[config.mk]
export PLATFORM = asap7
export DESIGN_NAME = memory_ram_flat
export DESIGN_NICKNAME = d
export VERILOG_FILES = /design/src/rtl/memory_ram_if.sv /design/src/rtl/memory_ram.sv /design/src/flat_wrapper.sv
export SDC_FILE = /design/constraint.sdc
export NUM_CORES = 1
export LEC_CHECK = 0
export ABC_AREA = 1
export CAP_MARGIN = 10
export CORE_UTILIZATION = 40
export CORNER = BC
export DETAILED_ROUTE_END_ITERATION = 8
export DONT_BUFFER_PORTS = 1
export GPL_TIMING_DRIVEN = 0
export MAX_ROUTING_LAYER = M5
export SKIP_CTS_REPAIR_TIMING = 1
export SYNTH_ARGS = -nofsm -noshare
export SYNTH_HDL_FRONTEND = slang
export SYNTH_SLANG_ARGS = --single-unit
export TNS_END_PERCENT = 20
[constraint.sdc]
# times in ps, capacitances in fF
create_clock -name clk -period 270 [get_ports clk]
set_input_delay 27 -clock clk [delete_from_list [all_inputs] [get_ports clk]]
set_output_delay 27 -clock clk [all_outputs]
set_load 3 [all_outputs]
[src/rtl/memory_ram_if.sv]
// rtl/memory_ram_if.sv - request/response bus between a client and memory_ram
interface memory_ram_if #(
  parameter int WIDTH  = 8,
  parameter int ADDR_W = 4
);
  logic              req_valid;
  logic              req_ready;
  logic              req_we;
  logic [ADDR_W-1:0] req_addr;
  logic [WIDTH-1:0]  req_wdata;
  logic [WIDTH-1:0]  req_wmask;
  logic              rsp_valid;
  logic              rsp_ready;
  logic [WIDTH-1:0]  rsp_rdata;
  logic              rsp_err;

  modport master (
    output req_valid, req_we, req_addr, req_wdata, req_wmask, rsp_ready,
    input  req_ready, rsp_valid, rsp_rdata, rsp_err
  );

  modport slave (
    input  req_valid, req_we, req_addr, req_wdata, req_wmask, rsp_ready,
    output req_ready, rsp_valid, rsp_rdata, rsp_err
  );
endinterface

[src/rtl/memory_ram.sv]
// rtl/memory_ram.sv - single-port RAM with bit masks, zero sweep and a one-entry response register
module memory_ram #(
  parameter int WIDTH  = 8,
  parameter int DEPTH  = 16,
  parameter int ADDR_W = $clog2(DEPTH)
) (
  input  logic            clk,
  input  logic            rst_n,
  memory_ram_if.slave     bus,
  output logic            init_busy
);
  localparam int ADDR_W1 = ADDR_W + 1;
  localparam logic [ADDR_W-1:0] LAST_ADDR = ADDR_W'(DEPTH - 1);
  // One extra bit so DEPTH itself is representable when DEPTH is a power of two.
  localparam logic [ADDR_W:0]   DEPTH_W   = ADDR_W1'(DEPTH);

  typedef enum logic {ST_INIT, ST_READY} state_e;

  state_e            state_q, state_d;
  logic [ADDR_W-1:0] cnt_q, cnt_d;
  logic              rsp_valid_q, rsp_valid_d;
  logic [WIDTH-1:0]  rsp_rdata_q, rsp_rdata_d;
  logic              rsp_err_q, rsp_err_d;
  logic              init_busy_q, init_busy_d;

  logic [WIDTH-1:0]  mem [DEPTH];

  logic              addr_ok;
  logic              accept;
  logic [WIDTH-1:0]  mem_rdata;
  logic              mem_we;
  logic [ADDR_W-1:0] mem_waddr;
  logic [WIDTH-1:0]  mem_wdata;

  assign addr_ok       = ({1'b0, bus.req_addr} < DEPTH_W);
  // A held, unconsumed response stalls every request so it cannot be overwritten.
  assign bus.req_ready = (state_q == ST_READY) && (!rsp_valid_q || bus.rsp_ready);
  assign accept        = bus.req_valid && bus.req_ready;
  assign mem_rdata     = addr_ok ? mem[bus.req_addr] : '0;

  // Next-state: sweep sequencing, request decode and response register update.
  always_comb begin
    state_d     = state_q;
    cnt_d       = cnt_q;
    rsp_valid_d = rsp_valid_q;
    rsp_rdata_d = rsp_rdata_q;
    rsp_err_d   = rsp_err_q;
    init_busy_d = init_busy_q;
    mem_we      = 1'b0;
    mem_waddr   = bus.req_addr;
    mem_wdata   = '0;
    case (state_q)
      ST_INIT: begin
        mem_we    = 1'b1;
        mem_waddr = cnt_q;
        mem_wdata = '0;
        cnt_d     = cnt_q + 1'b1;
        if (cnt_q == LAST_ADDR) begin
          state_d     = ST_READY;
          init_busy_d = 1'b0;
          cnt_d       = '0;
        end
      end
      ST_READY: begin
        if (rsp_valid_q && bus.rsp_ready) begin
          rsp_valid_d = 1'b0;
        end
        if (accept) begin
          if (bus.req_we) begin
            // Out-of-range writes are dropped without any indication.
            mem_we    = addr_ok;
            mem_wdata = (mem_rdata & ~bus.req_wmask) | (bus.req_wdata & bus.req_wmask);
          end else begin
            rsp_valid_d = 1'b1;
            rsp_rdata_d = mem_rdata;
            rsp_err_d   = !addr_ok;
          end
        end
      end
      default: begin
        state_d = ST_INIT;
      end
    endcase
  end

  // Control and response registers; reset restarts the sweep and drops any response.
  always_ff @(posedge clk or negedge rst_n) begin
    if (!rst_n) begin
      state_q     <= ST_INIT;
      cnt_q       <= '0;
      rsp_valid_q <= 1'b0;
      rsp_rdata_q <= '0;
      rsp_err_q   <= 1'b0;
      init_busy_q <= 1'b1;
    end else begin
      state_q     <= state_d;
      cnt_q       <= cnt_d;
      rsp_valid_q <= rsp_valid_d;
      rsp_rdata_q <= rsp_rdata_d;
      rsp_err_q   <= rsp_err_d;
      init_busy_q <= init_busy_d;
    end
  end

  // Storage array; deliberately not reset, the sweep defines its contents.
  always_ff @(posedge clk) begin
    if (mem_we) begin
      mem[mem_waddr] <= mem_wdata;
    end
  end

  assign bus.rsp_valid = rsp_valid_q;
  assign bus.rsp_rdata = rsp_rdata_q;
  assign bus.rsp_err   = rsp_err_q;
  assign init_busy     = init_busy_q;
endmodule

[src/flat_wrapper.sv]
// flat-port wrapper written by rule: the top's interface ports become plain ports
module memory_ram_flat 
#(
  parameter int WIDTH  = 8,
  parameter int DEPTH  = 16,
  parameter int ADDR_W = $clog2(DEPTH)
)
  (clk, rst_n, init_busy, bus_req_valid, bus_req_we, bus_req_addr, bus_req_wdata, bus_req_wmask, bus_rsp_ready, bus_req_ready, bus_rsp_valid, bus_rsp_rdata, bus_rsp_err);
  memory_ram_if #(.WIDTH(WIDTH), .ADDR_W(ADDR_W)) bus_i ();
  input  logic clk;
  input  logic rst_n;
  output logic init_busy;
  input wire logic [$bits(bus_i.req_valid)-1:0] bus_req_valid;
  input wire logic [$bits(bus_i.req_we)-1:0] bus_req_we;
  input wire logic [$bits(bus_i.req_addr)-1:0] bus_req_addr;
  input wire logic [$bits(bus_i.req_wdata)-1:0] bus_req_wdata;
  input wire logic [$bits(bus_i.req_wmask)-1:0] bus_req_wmask;
  input wire logic [$bits(bus_i.rsp_ready)-1:0] bus_rsp_ready;
  output wire logic [$bits(bus_i.req_ready)-1:0] bus_req_ready;
  output wire logic [$bits(bus_i.rsp_valid)-1:0] bus_rsp_valid;
  output wire logic [$bits(bus_i.rsp_rdata)-1:0] bus_rsp_rdata;
  output wire logic [$bits(bus_i.rsp_err)-1:0] bus_rsp_err;
  assign bus_i.req_valid = bus_req_valid;
  assign bus_i.req_we = bus_req_we;
  assign bus_i.req_addr = bus_req_addr;
  assign bus_i.req_wdata = bus_req_wdata;
  assign bus_i.req_wmask = bus_req_wmask;
  assign bus_i.rsp_ready = bus_rsp_ready;
  assign bus_req_ready = bus_i.req_ready;
  assign bus_rsp_valid = bus_i.rsp_valid;
  assign bus_rsp_rdata = bus_i.rsp_rdata;
  assign bus_rsp_err = bus_i.rsp_err;
  memory_ram #(.WIDTH(WIDTH), .DEPTH(DEPTH), .ADDR_W(ADDR_W)) u_core (.clk(clk), .rst_n(rst_n), .bus(bus_i), .init_busy(init_busy));
endmodule
==> impl_metrics.toml, run 1 <==
[worst_hold_path]
hold_start = "bus_req_valid"
hold_class = "primary input to register"

[cts]
cts_max_level = 4
cts.sinks = 143
cts.path.max_buffers = 2
insertion_delay_ps = 64
clkTransAtPathRegs_ps = 13
cts_tree = "built"
cts_root_buffer = "BUFx4"
numCtsBuffers = 17

[setup_path]
r2r-start = "u_core.state_q"
start_kind = "register"
cp-end-kind = "register"
setup.worst_path.start = "u_core.state_q"
slowest_stage = "DFFASRHQNx1"
cp_max_fo = 10
critPathMaxStageDelay_ps = 46
cp.required_ps = 320
arrival_ps = 300
critical_path_class = "register to register"
path_cells = "BUFx3, NOR2x1, AO21x1, INVx1, NAND2x1, INVx1, NAND3x1, INVx2, AOI21x1"
cp_common_cell = "INVx1"

[logic_synthesis]
syn_area_per_cell_um2 = 0.133
syn_inst = 819
ys_warn_count = 1
synth-seq-cells = 143
synth_comb_area_leader = "compound AO/OA/AOI/OAI gates"
synth_area_leaders = "DFFHQNx1 34%, AOI21x1 23%, AND2x2 11%"
syn_area_um2 = 109
yosysTopAreaCellShare = 0.341
ys_seq_area_frac = 0.393
synthXorXnorAreaFrac = 0.00440
synth_fa_ha_area_frac = 0
synth_top_cell_by_area = "DFFHQNx1"
synth-simple-area-share = 0.226
yosysUniqueCellTypes = 25
synth_compound_area_frac = 0.309

[floorplanning]
start_util = 0.410
die_y_um = 18.5
core_um2 = 267
num_rows = 60
die_w_um = 18.5
die-area_um2 = 343
io_pins = 37

[timing]
slew_headroom = 0.753
setup_violations = 0
worstMarginPinSlew_ps = 79.0
final.setup.tns_ps = 0
finalHoldViolations = 0
fin_crit_ps = 250
rsz0062_at_grt = "no"
fin_ws_ps = 20.4
finClkSkew_ps = 4.72
timing.fmax_ghz = 4.01
finalCritPeriodShare = 0.924
slew_viol_final = 0

[place]
placed_cell_area_um2 = 113
dp_hpwl_um = 1790
gp_routability_congestion = 0.641
portBuffers = 0
dp_slack_ps = 23.1

[global_route]
grt_pass1_wl_um = 3710
grt_usage = 0.117
grt-ovfl-total = 0
grt_pass1_vias = 6199
grt_max_degree = 17

[route]
routed-via-count = 6897
wl_per_cell_um = 2.46
viasPerCell = 6.83
routed_wl_um = 2480
drcViolationCount = 0
drt_iter0_markers = 114
dr.pass1.iters = 3
ant_nets = 0

[layout]
num-fill-cells = 1327
antenna_cells = 0
layout-drive-gt1-share = 0.315
synthToLayoutAreaGrowth_pct = 11.5
final_cell_mix = "220 x AOI21x1, 141 x AND2x2, 128 x DFFHQNx1"
final_area_um2 = 122
nNetsFinal = 902
layout_commonest_cell = "AOI21x1"
final_util = 0.457

[power_and_ir_drop]
irDropWorstVdd_mv = 8.85
power.static_leakage_uw = 0.0719
total_power_uw = 2680
cellPowerDensity_nw_per_um2 = 22000

[flow_run]
cap_viol_max_count = 0

[run_status]
outcome = "completed"
==> layer usage <==
layer,part of all wire,track usage,wire length [um],up-vias
M7,0,-,0,-
M6,0,-,0,0
M5,0.0073,0.0136,18,0
M4,0.061,0.0194,151,19
M3,0.48,0.177,1200,241
M2,0.45,0.227,1110,3869
M1,-,-,-,2768
==> final timing paths <==
kind	end	slack, ps	depth (start not counted)
setup reg to reg	u_core.mem[10][3]	20	9
min in group asynchronous	u_core.cnt_q[3]	14	5
max in group asynchronous	u_core.init_busy	226	5
hold reg to reg	u_core.init_busy	41	1
hold / removal	u_core.bus.rsp_rdata[7]	1	4
setup / recovery	u_core.mem[10][3]	20	9
==> report_power, final <==
part / internal [uW] / switching (uW)
sequential: 1040 / 106
clock: 563 / 373
combinational: 288 / 314
total: 1890 / 794
==> metrics by stage <==
step,hold WS (ps),instances
3_3_place_gp,4.16,953
6_report,0.959,1010
4_1_cts,-63.1,985
2_1_floorplan,1.21,833
3_5_place_dp,4.51,953
5_1_grt,0.550,1010
==> worst max-delay path, delay by kind of cell, from the launching register on <==
family	cells	cell delay [ps]
compound gates	2	36
buf+inv	4	86
simple gates	3	59
flops	1	46
==> synthesized netlist by cell type <==
cell         number
AND3x1            2
DFFASRHQNx1      15
NOR2x1           44
NAND3x1           5
BUFx3            15
BUFx4f            6
AND2x2          141
OA21x2            9
INVx3             5
NAND2x1          68
INVx4             1
TIEHIx1           1
AOI21x1         220
DFFHQNx1        128
XOR2x2            2
BUFx2             7
XNOR2x2           1
OAI21x1          42
BUFx6f           10
NAND2x2          11
INVx1            44
AO21x1           25
INVx2            15
AOI22x1           1
TIELOx1           1
==> area by class of cell <==
type	count	area (um2)	share of cell area
Tap cell	120	3.50	0.0287
Clock buffer	23	5.10	0.0418
Sequential cell	143	43.0	0.353
Clock inverter	9	1.59	0.0130
Multi-Input combinational cell	571	59.0	0.484
Tie cell	16	0.700	0.00574
Timing Repair Buffer	25	1.82	0.0149
Buffer	38	3.98	0.0326
Inverter	65	3.25	0.0267
==> logic make-up after synthesis <==
logic type                Yosys count
AOI/OAI and AO/OA                 297
xor gates and xnor gates            3
buffers and inverters             103
DFF                               143
other                               2
and+or+nand+nor                   271
==> state kept, by name (all words and copies together) (netlist names) <==
| name | count |
|---|---|
| u_core.bus.rsp_rdata | 8 |
| u_core.bus.rsp_valid | 1 |
| u_core.cnt_q | 4 |
| u_core.init_busy | 1 |
| u_core.mem | 128 |
| u_core.state_q | 1 |
(Power assumes the default switching activity.)
==> inputs of run 2 (changes only) <==
--- a/config.mk
+++ b/config.mk
@@ -7,12 +7,15 @@
 export LEC_CHECK = 0
 export ABC_AREA = 1
 export CAP_MARGIN = 10
-export CORE_UTILIZATION = 40
+export CORE_ASPECT_RATIO = 1.2
+export CORE_MARGIN = 1.5
+export CORE_UTILIZATION = 49
 export CORNER = BC
 export DETAILED_ROUTE_END_ITERATION = 8
 export DONT_BUFFER_PORTS = 1
 export GPL_TIMING_DRIVEN = 0
 export MAX_ROUTING_LAYER = M5
+export PLACE_DENSITY = 0.66
 export SKIP_CTS_REPAIR_TIMING = 1
 export SYNTH_ARGS = -nofsm -noshare
 export SYNTH_HDL_FRONTEND = slang
==> impl_metrics.toml, run 2 (synthesis gave the netlist of run 1 again) <==
[run_status]
outcome = "completed"

[floorplanning]
core_um2 = 220
io_pins = 37
start_util = 0.496
die_w_um = 16.6
die-area_um2 = 322
die_y_um = 19.4
num_rows = 60

[place]
placed_cell_area_um2 = 113
dp_slack_ps = 26.4
gp_routability_congestion = 0.619
portBuffers = 0
dp_hpwl_um = 1840

[layout]
top_register = "u_core.mem"
antenna_cells = 0
layout-drive-gt1-share = 0.315
synthToLayoutAreaGrowth_pct = 10.2
largest_reg_flops = 128
final_area_um2 = 120
layout_commonest_cell = "AOI21x1"
nNetsFinal = 902
final_cell_mix = "220 x AOI21x1, 141 x AND2x2, 128 x DFFHQNx1"

[cts]
cts_max_level = 4
numCtsBuffers = 17
insertion_delay_ps = 63
cts.path.max_buffers = 2
cts.sinks = 143
cts_root_buffer = "BUFx4"
cts_tree = "built"
clkTransAtPathRegs_ps = 12

[route]
routed_wl_um = 2470
routed-via-count = 7161
drt_iter0_markers = 89
viasPerCell = 7.09
ant_nets = 0
dr.pass1.iters = 2
drcViolationCount = 0
wl_per_cell_um = 2.44

[global_route]
grt_usage = 0.122
grt_max_degree = 17
grt_pass1_wl_um = 3690
grt-ovfl-total = 0
grt_pass1_vias = 6600

[timing]
slew_viol_final = 0
finalHoldViolations = 0
timing.fmax_ghz = 3.96
fin_crit_ps = 253
setup_violations = 0
worstMarginPinSlew_ps = 79.1
rsz0062_at_grt = "no"
slew_headroom = 0.753
final.setup.tns_ps = 0
fin_ws_ps = 17.4
finalCritPeriodShare = 0.936
finClkSkew_ps = 4.03

[setup_path]
cp.required_ps = 320
cp_max_fo = 10
cp-end-kind = "register"
start_kind = "register"
arrival_ps = 303
critical_path_class = "register to register"

[power_and_ir_drop]
total_power_uw = 2560
power.static_leakage_uw = 0.0710
cellPowerDensity_nw_per_um2 = 21300
irDropWorstVdd_mv = 6.45

[worst_hold_path]
hold_class = "primary input to register"

[flow_run]
cap_viol_max_count = 0
-- run 2: changes by cell type in the layout (fill, tap and decap cells not counted), sizes merged --
| cell | before | now |
|---|---|---|
| INV | 71 | 75 |
| CKINVDC | 3 | 0 |
| BUF | 86 | 85 |
-- run 2: stage by stage --
step | hold WS (ps) | utilization | cells
2_1_floorplan | 1.21 | - | 833
3_3_place_gp | 4.67 | 0.515 | 953
3_5_place_dp | 4.92 | 0.515 | 953
4_1_cts | -61.8 | 0.538 | 985
5_1_grt | 0.770 | 0.546 | 1010
6_report | 2.48 | 0.546 | 1010
-- run 2: critical path: stages (launching register included) --
cell and delay [ps]:
DFFASRHQNx1 46, BUFx3 25, NAND2x1 22, OAI21x1 20
NAND2x1 25, INVx2 12, NAND3x1 37, INVx3 29
AOI21x1 12
-- run 2: worst paths after layout --
check	start	to	slack, ps	cells past startpoint
setup / recovery	u_core.state_q	u_core.mem[9][1]	17	8
hold / removal	bus_req_wdata[0]	u_core.mem[10][0]	2	4
setup reg to reg	u_core.state_q	u_core.mem[9][1]	17	8
hold reg to reg	u_core.init_busy	u_core.init_busy	41	1
max in group asynchronous	rst_n	u_core.init_busy	237	4
min in group asynchronous	rst_n	u_core.cnt_q[0]	3	4
-- run 2: layer usage --
| layer | track usage | routed length, um |
|---|---|---|
| M7 | - | 0 |
| M6 | - | 0 |
| M5 | 0.0168 | 30 |
| M4 | 0.0236 | 170 |
| M3 | 0.205 | 1270 |
| M2 | 0.206 | 992 |
-- run 2: layout make-up --
| type | instances | area (um2) |
|---|---|---|
| sequential | 143 | 43.0 |
| fill | 1112 | 100 |
| buffer | 38 | 3.98 |
| inverter | 65 | 3.25 |
| timing repair buffer | 25 | 1.82 |
| clock inverter | 10 | 0.933 |
| tap | 120 | 3.50 |
| tie | 16 | 0.700 |
| clock buffer | 22 | 4.26 |
| multi-input combinational | 571 | 59.0 |
-- run 2: report_power, final --
group          switching (uW)  internal (uW)
registers                 109           1040
clock network             348            462
logic                     318            288
total                     774           1790
==> inputs of run 3 (changes only) <==
--- a/config.mk
+++ b/config.mk
@@ -6,7 +6,6 @@
 export NUM_CORES = 1
 export LEC_CHECK = 0
 export ABC_AREA = 1
-export CAP_MARGIN = 10
 export CORE_ASPECT_RATIO = 1.2
 export CORE_MARGIN = 1.5
 export CORE_UTILIZATION = 49
@@ -16,6 +15,7 @@
 export GPL_TIMING_DRIVEN = 0
 export MAX_ROUTING_LAYER = M5
 export PLACE_DENSITY = 0.66
+export RECOVER_POWER = 25
 export SKIP_CTS_REPAIR_TIMING = 1
 export SYNTH_ARGS = -nofsm -noshare
 export SYNTH_HDL_FRONTEND = slang
==> impl_metrics.toml, run 3 (synthesis gave the netlist of run 1 again) <==
[cts]
cts_max_level = 4
cts_root_buffer = "BUFx4"
cts.sinks = 143
insertion_delay_ps = 63
cts_tree = "built"
clkTransAtPathRegs_ps = 12
cts.path.max_buffers = 2
numCtsBuffers = 17

[run_status]
outcome = "completed"

[floorplanning]
core_um2 = 220
die-area_um2 = 322
die_y_um = 19.4
die_w_um = 16.6
io_pins = 37
start_util = 0.496
num_rows = 60

[global_route]
grt_pass1_wl_um = 3690
grt_max_degree = 17
grt_pass1_vias = 6600
grt-ovfl-total = 0
grt_usage = 0.122

[layout]
ff_latch_area_um2 = 43.0
antenna_cells = 0
num-fill-cells = 1110
top_register = "u_core.mem"
multi_input_area_um2 = 59.0
finalNonFillerCells = 1010
final_cell_mix = "220 x AOI21x1, 141 x AND2x2, 128 x DFFHQNx1"
nNetsFinal = 902
synthToLayoutAreaGrowth_pct = 10.1
layout-drive-gt1-share = 0.313
layout_commonest_cell = "AOI21x1"
largest_reg_flops = 128

[setup_path]
critical_path_class = "register to register"
cp-end-kind = "register"
arrival_ps = 307
cpLargestDelayFamily = "buffers and inverters"
cp_common_cell = "NAND2x2"
slowest_stage = "DFFASRHQNx1"
critPathMaxStageDelay_ps = 43
cp.required_ps = 321
path_cells = "INVx1, OA21x2, BUFx2, NAND2x2, OAI21x1, BUFx6f, NAND2x2, INVx2, AOI21x1"
start_kind = "register"
cp_max_fo = 10
critPathBufInv = 4

[route]
wl_per_cell_um = 2.44
drt_iter0_markers = 89
routed_wl_um = 2470
drcViolationCount = 0
dr.pass1.iters = 2
viasPerCell = 7.09
ant_nets = 0
routed-via-count = 7161

[flow_run]
cap_viol_max_count = 0

[timing]
fin_ws_ps = 14.2
finClkSkew_ps = 4.03
rsz0062_at_grt = "no"
finalHoldViolations = 0
slew_viol_final = 0
worstMarginPinSlew_ps = 79.3
fin_crit_ps = 256
timing.fmax_ghz = 3.91
slew_headroom = 0.752
finalCritPeriodShare = 0.947
final.setup.tns_ps = 0
setup_violations = 0

[place]
dp_slack_ps = 26.4
dp_hpwl_um = 1840
gp_routability_congestion = 0.619
portBuffers = 0
dp_cells = 953

[power_and_ir_drop]
power.static_leakage_uw = 0.0709
cellPowerDensity_nw_per_um2 = 21300
irDropWorstVdd_mv = 6.45

[worst_hold_path]
hold_class = "primary input to register"
[run 3: layout make-up]
type	instances	share of cell area
clock inverters	10	0.00775
multi-input cells	571	0.490
flip-flops and latches	143	0.357
well taps	120	0.0291
inverters	65	0.0269
repair buffers	25	0.0151
clock buffers	22	0.0354
tie cells	16	0.00581
plain buffers	38	0.0327
[run 3: metal layers]
metal / vias to the layer above / GRT usage / wire length, um
M1: 2768 / - / -
M2: 4034 / 0.206 / 992
M3: 330 / 0.205 / 1270
M4: 29 / 0.0236 / 170
M5: 0 / 0.0168 / 30
M6: 0 / - / 0
M7: - / - / 0
[run 3: worst paths after layout]
path                                       start                 to  slack [ps]  depth (start not counted)
worst max-delay path              u_core.state_q   u_core.mem[8][1]          14                          9
worst min-delay path            bus_req_wdata[0]  u_core.mem[10][0]           2                          4
worst max register to register    u_core.state_q   u_core.mem[8][1]          14                          9
worst min register to register  u_core.init_busy   u_core.init_busy          41                          1
max in group asynchronous                  rst_n   u_core.init_busy         237                          4
min in group asynchronous                  rst_n    u_core.cnt_q[0]           3                          4
[run 3: report_power, final]
group / leakage, uW / switching [uW] / internal (uW)
Combinational: 0.0442 / 318 / 288
Clock: 0.00474 / 348 / 462
Sequential: 0.0219 / 109 / 1040
Total: 0.0709 / 774 / 1790
[run 3: per-stage QoR]
step / power, uW / utilization / hold slack [ps] / area (um2)
2_1_floorplan: 1700 / - / 1.21 / 110
3_3_place_gp: 1750 / 0.515 / 4.67 / 113
3_5_place_dp: 1760 / 0.515 / 4.92 / 113
4_1_cts: 2560 / 0.538 / -61.8 / 119
5_1_grt: 2630 / 0.546 / 0.771 / 120
6_report: 2560 / 0.546 / 2.48 / 120
[run 3: tightest hold or removal path: cells and delay by family]
family                 cells  cell delay [ps]
AO/OA/AOI/OAI              3               30
buffers and inverters      1               16
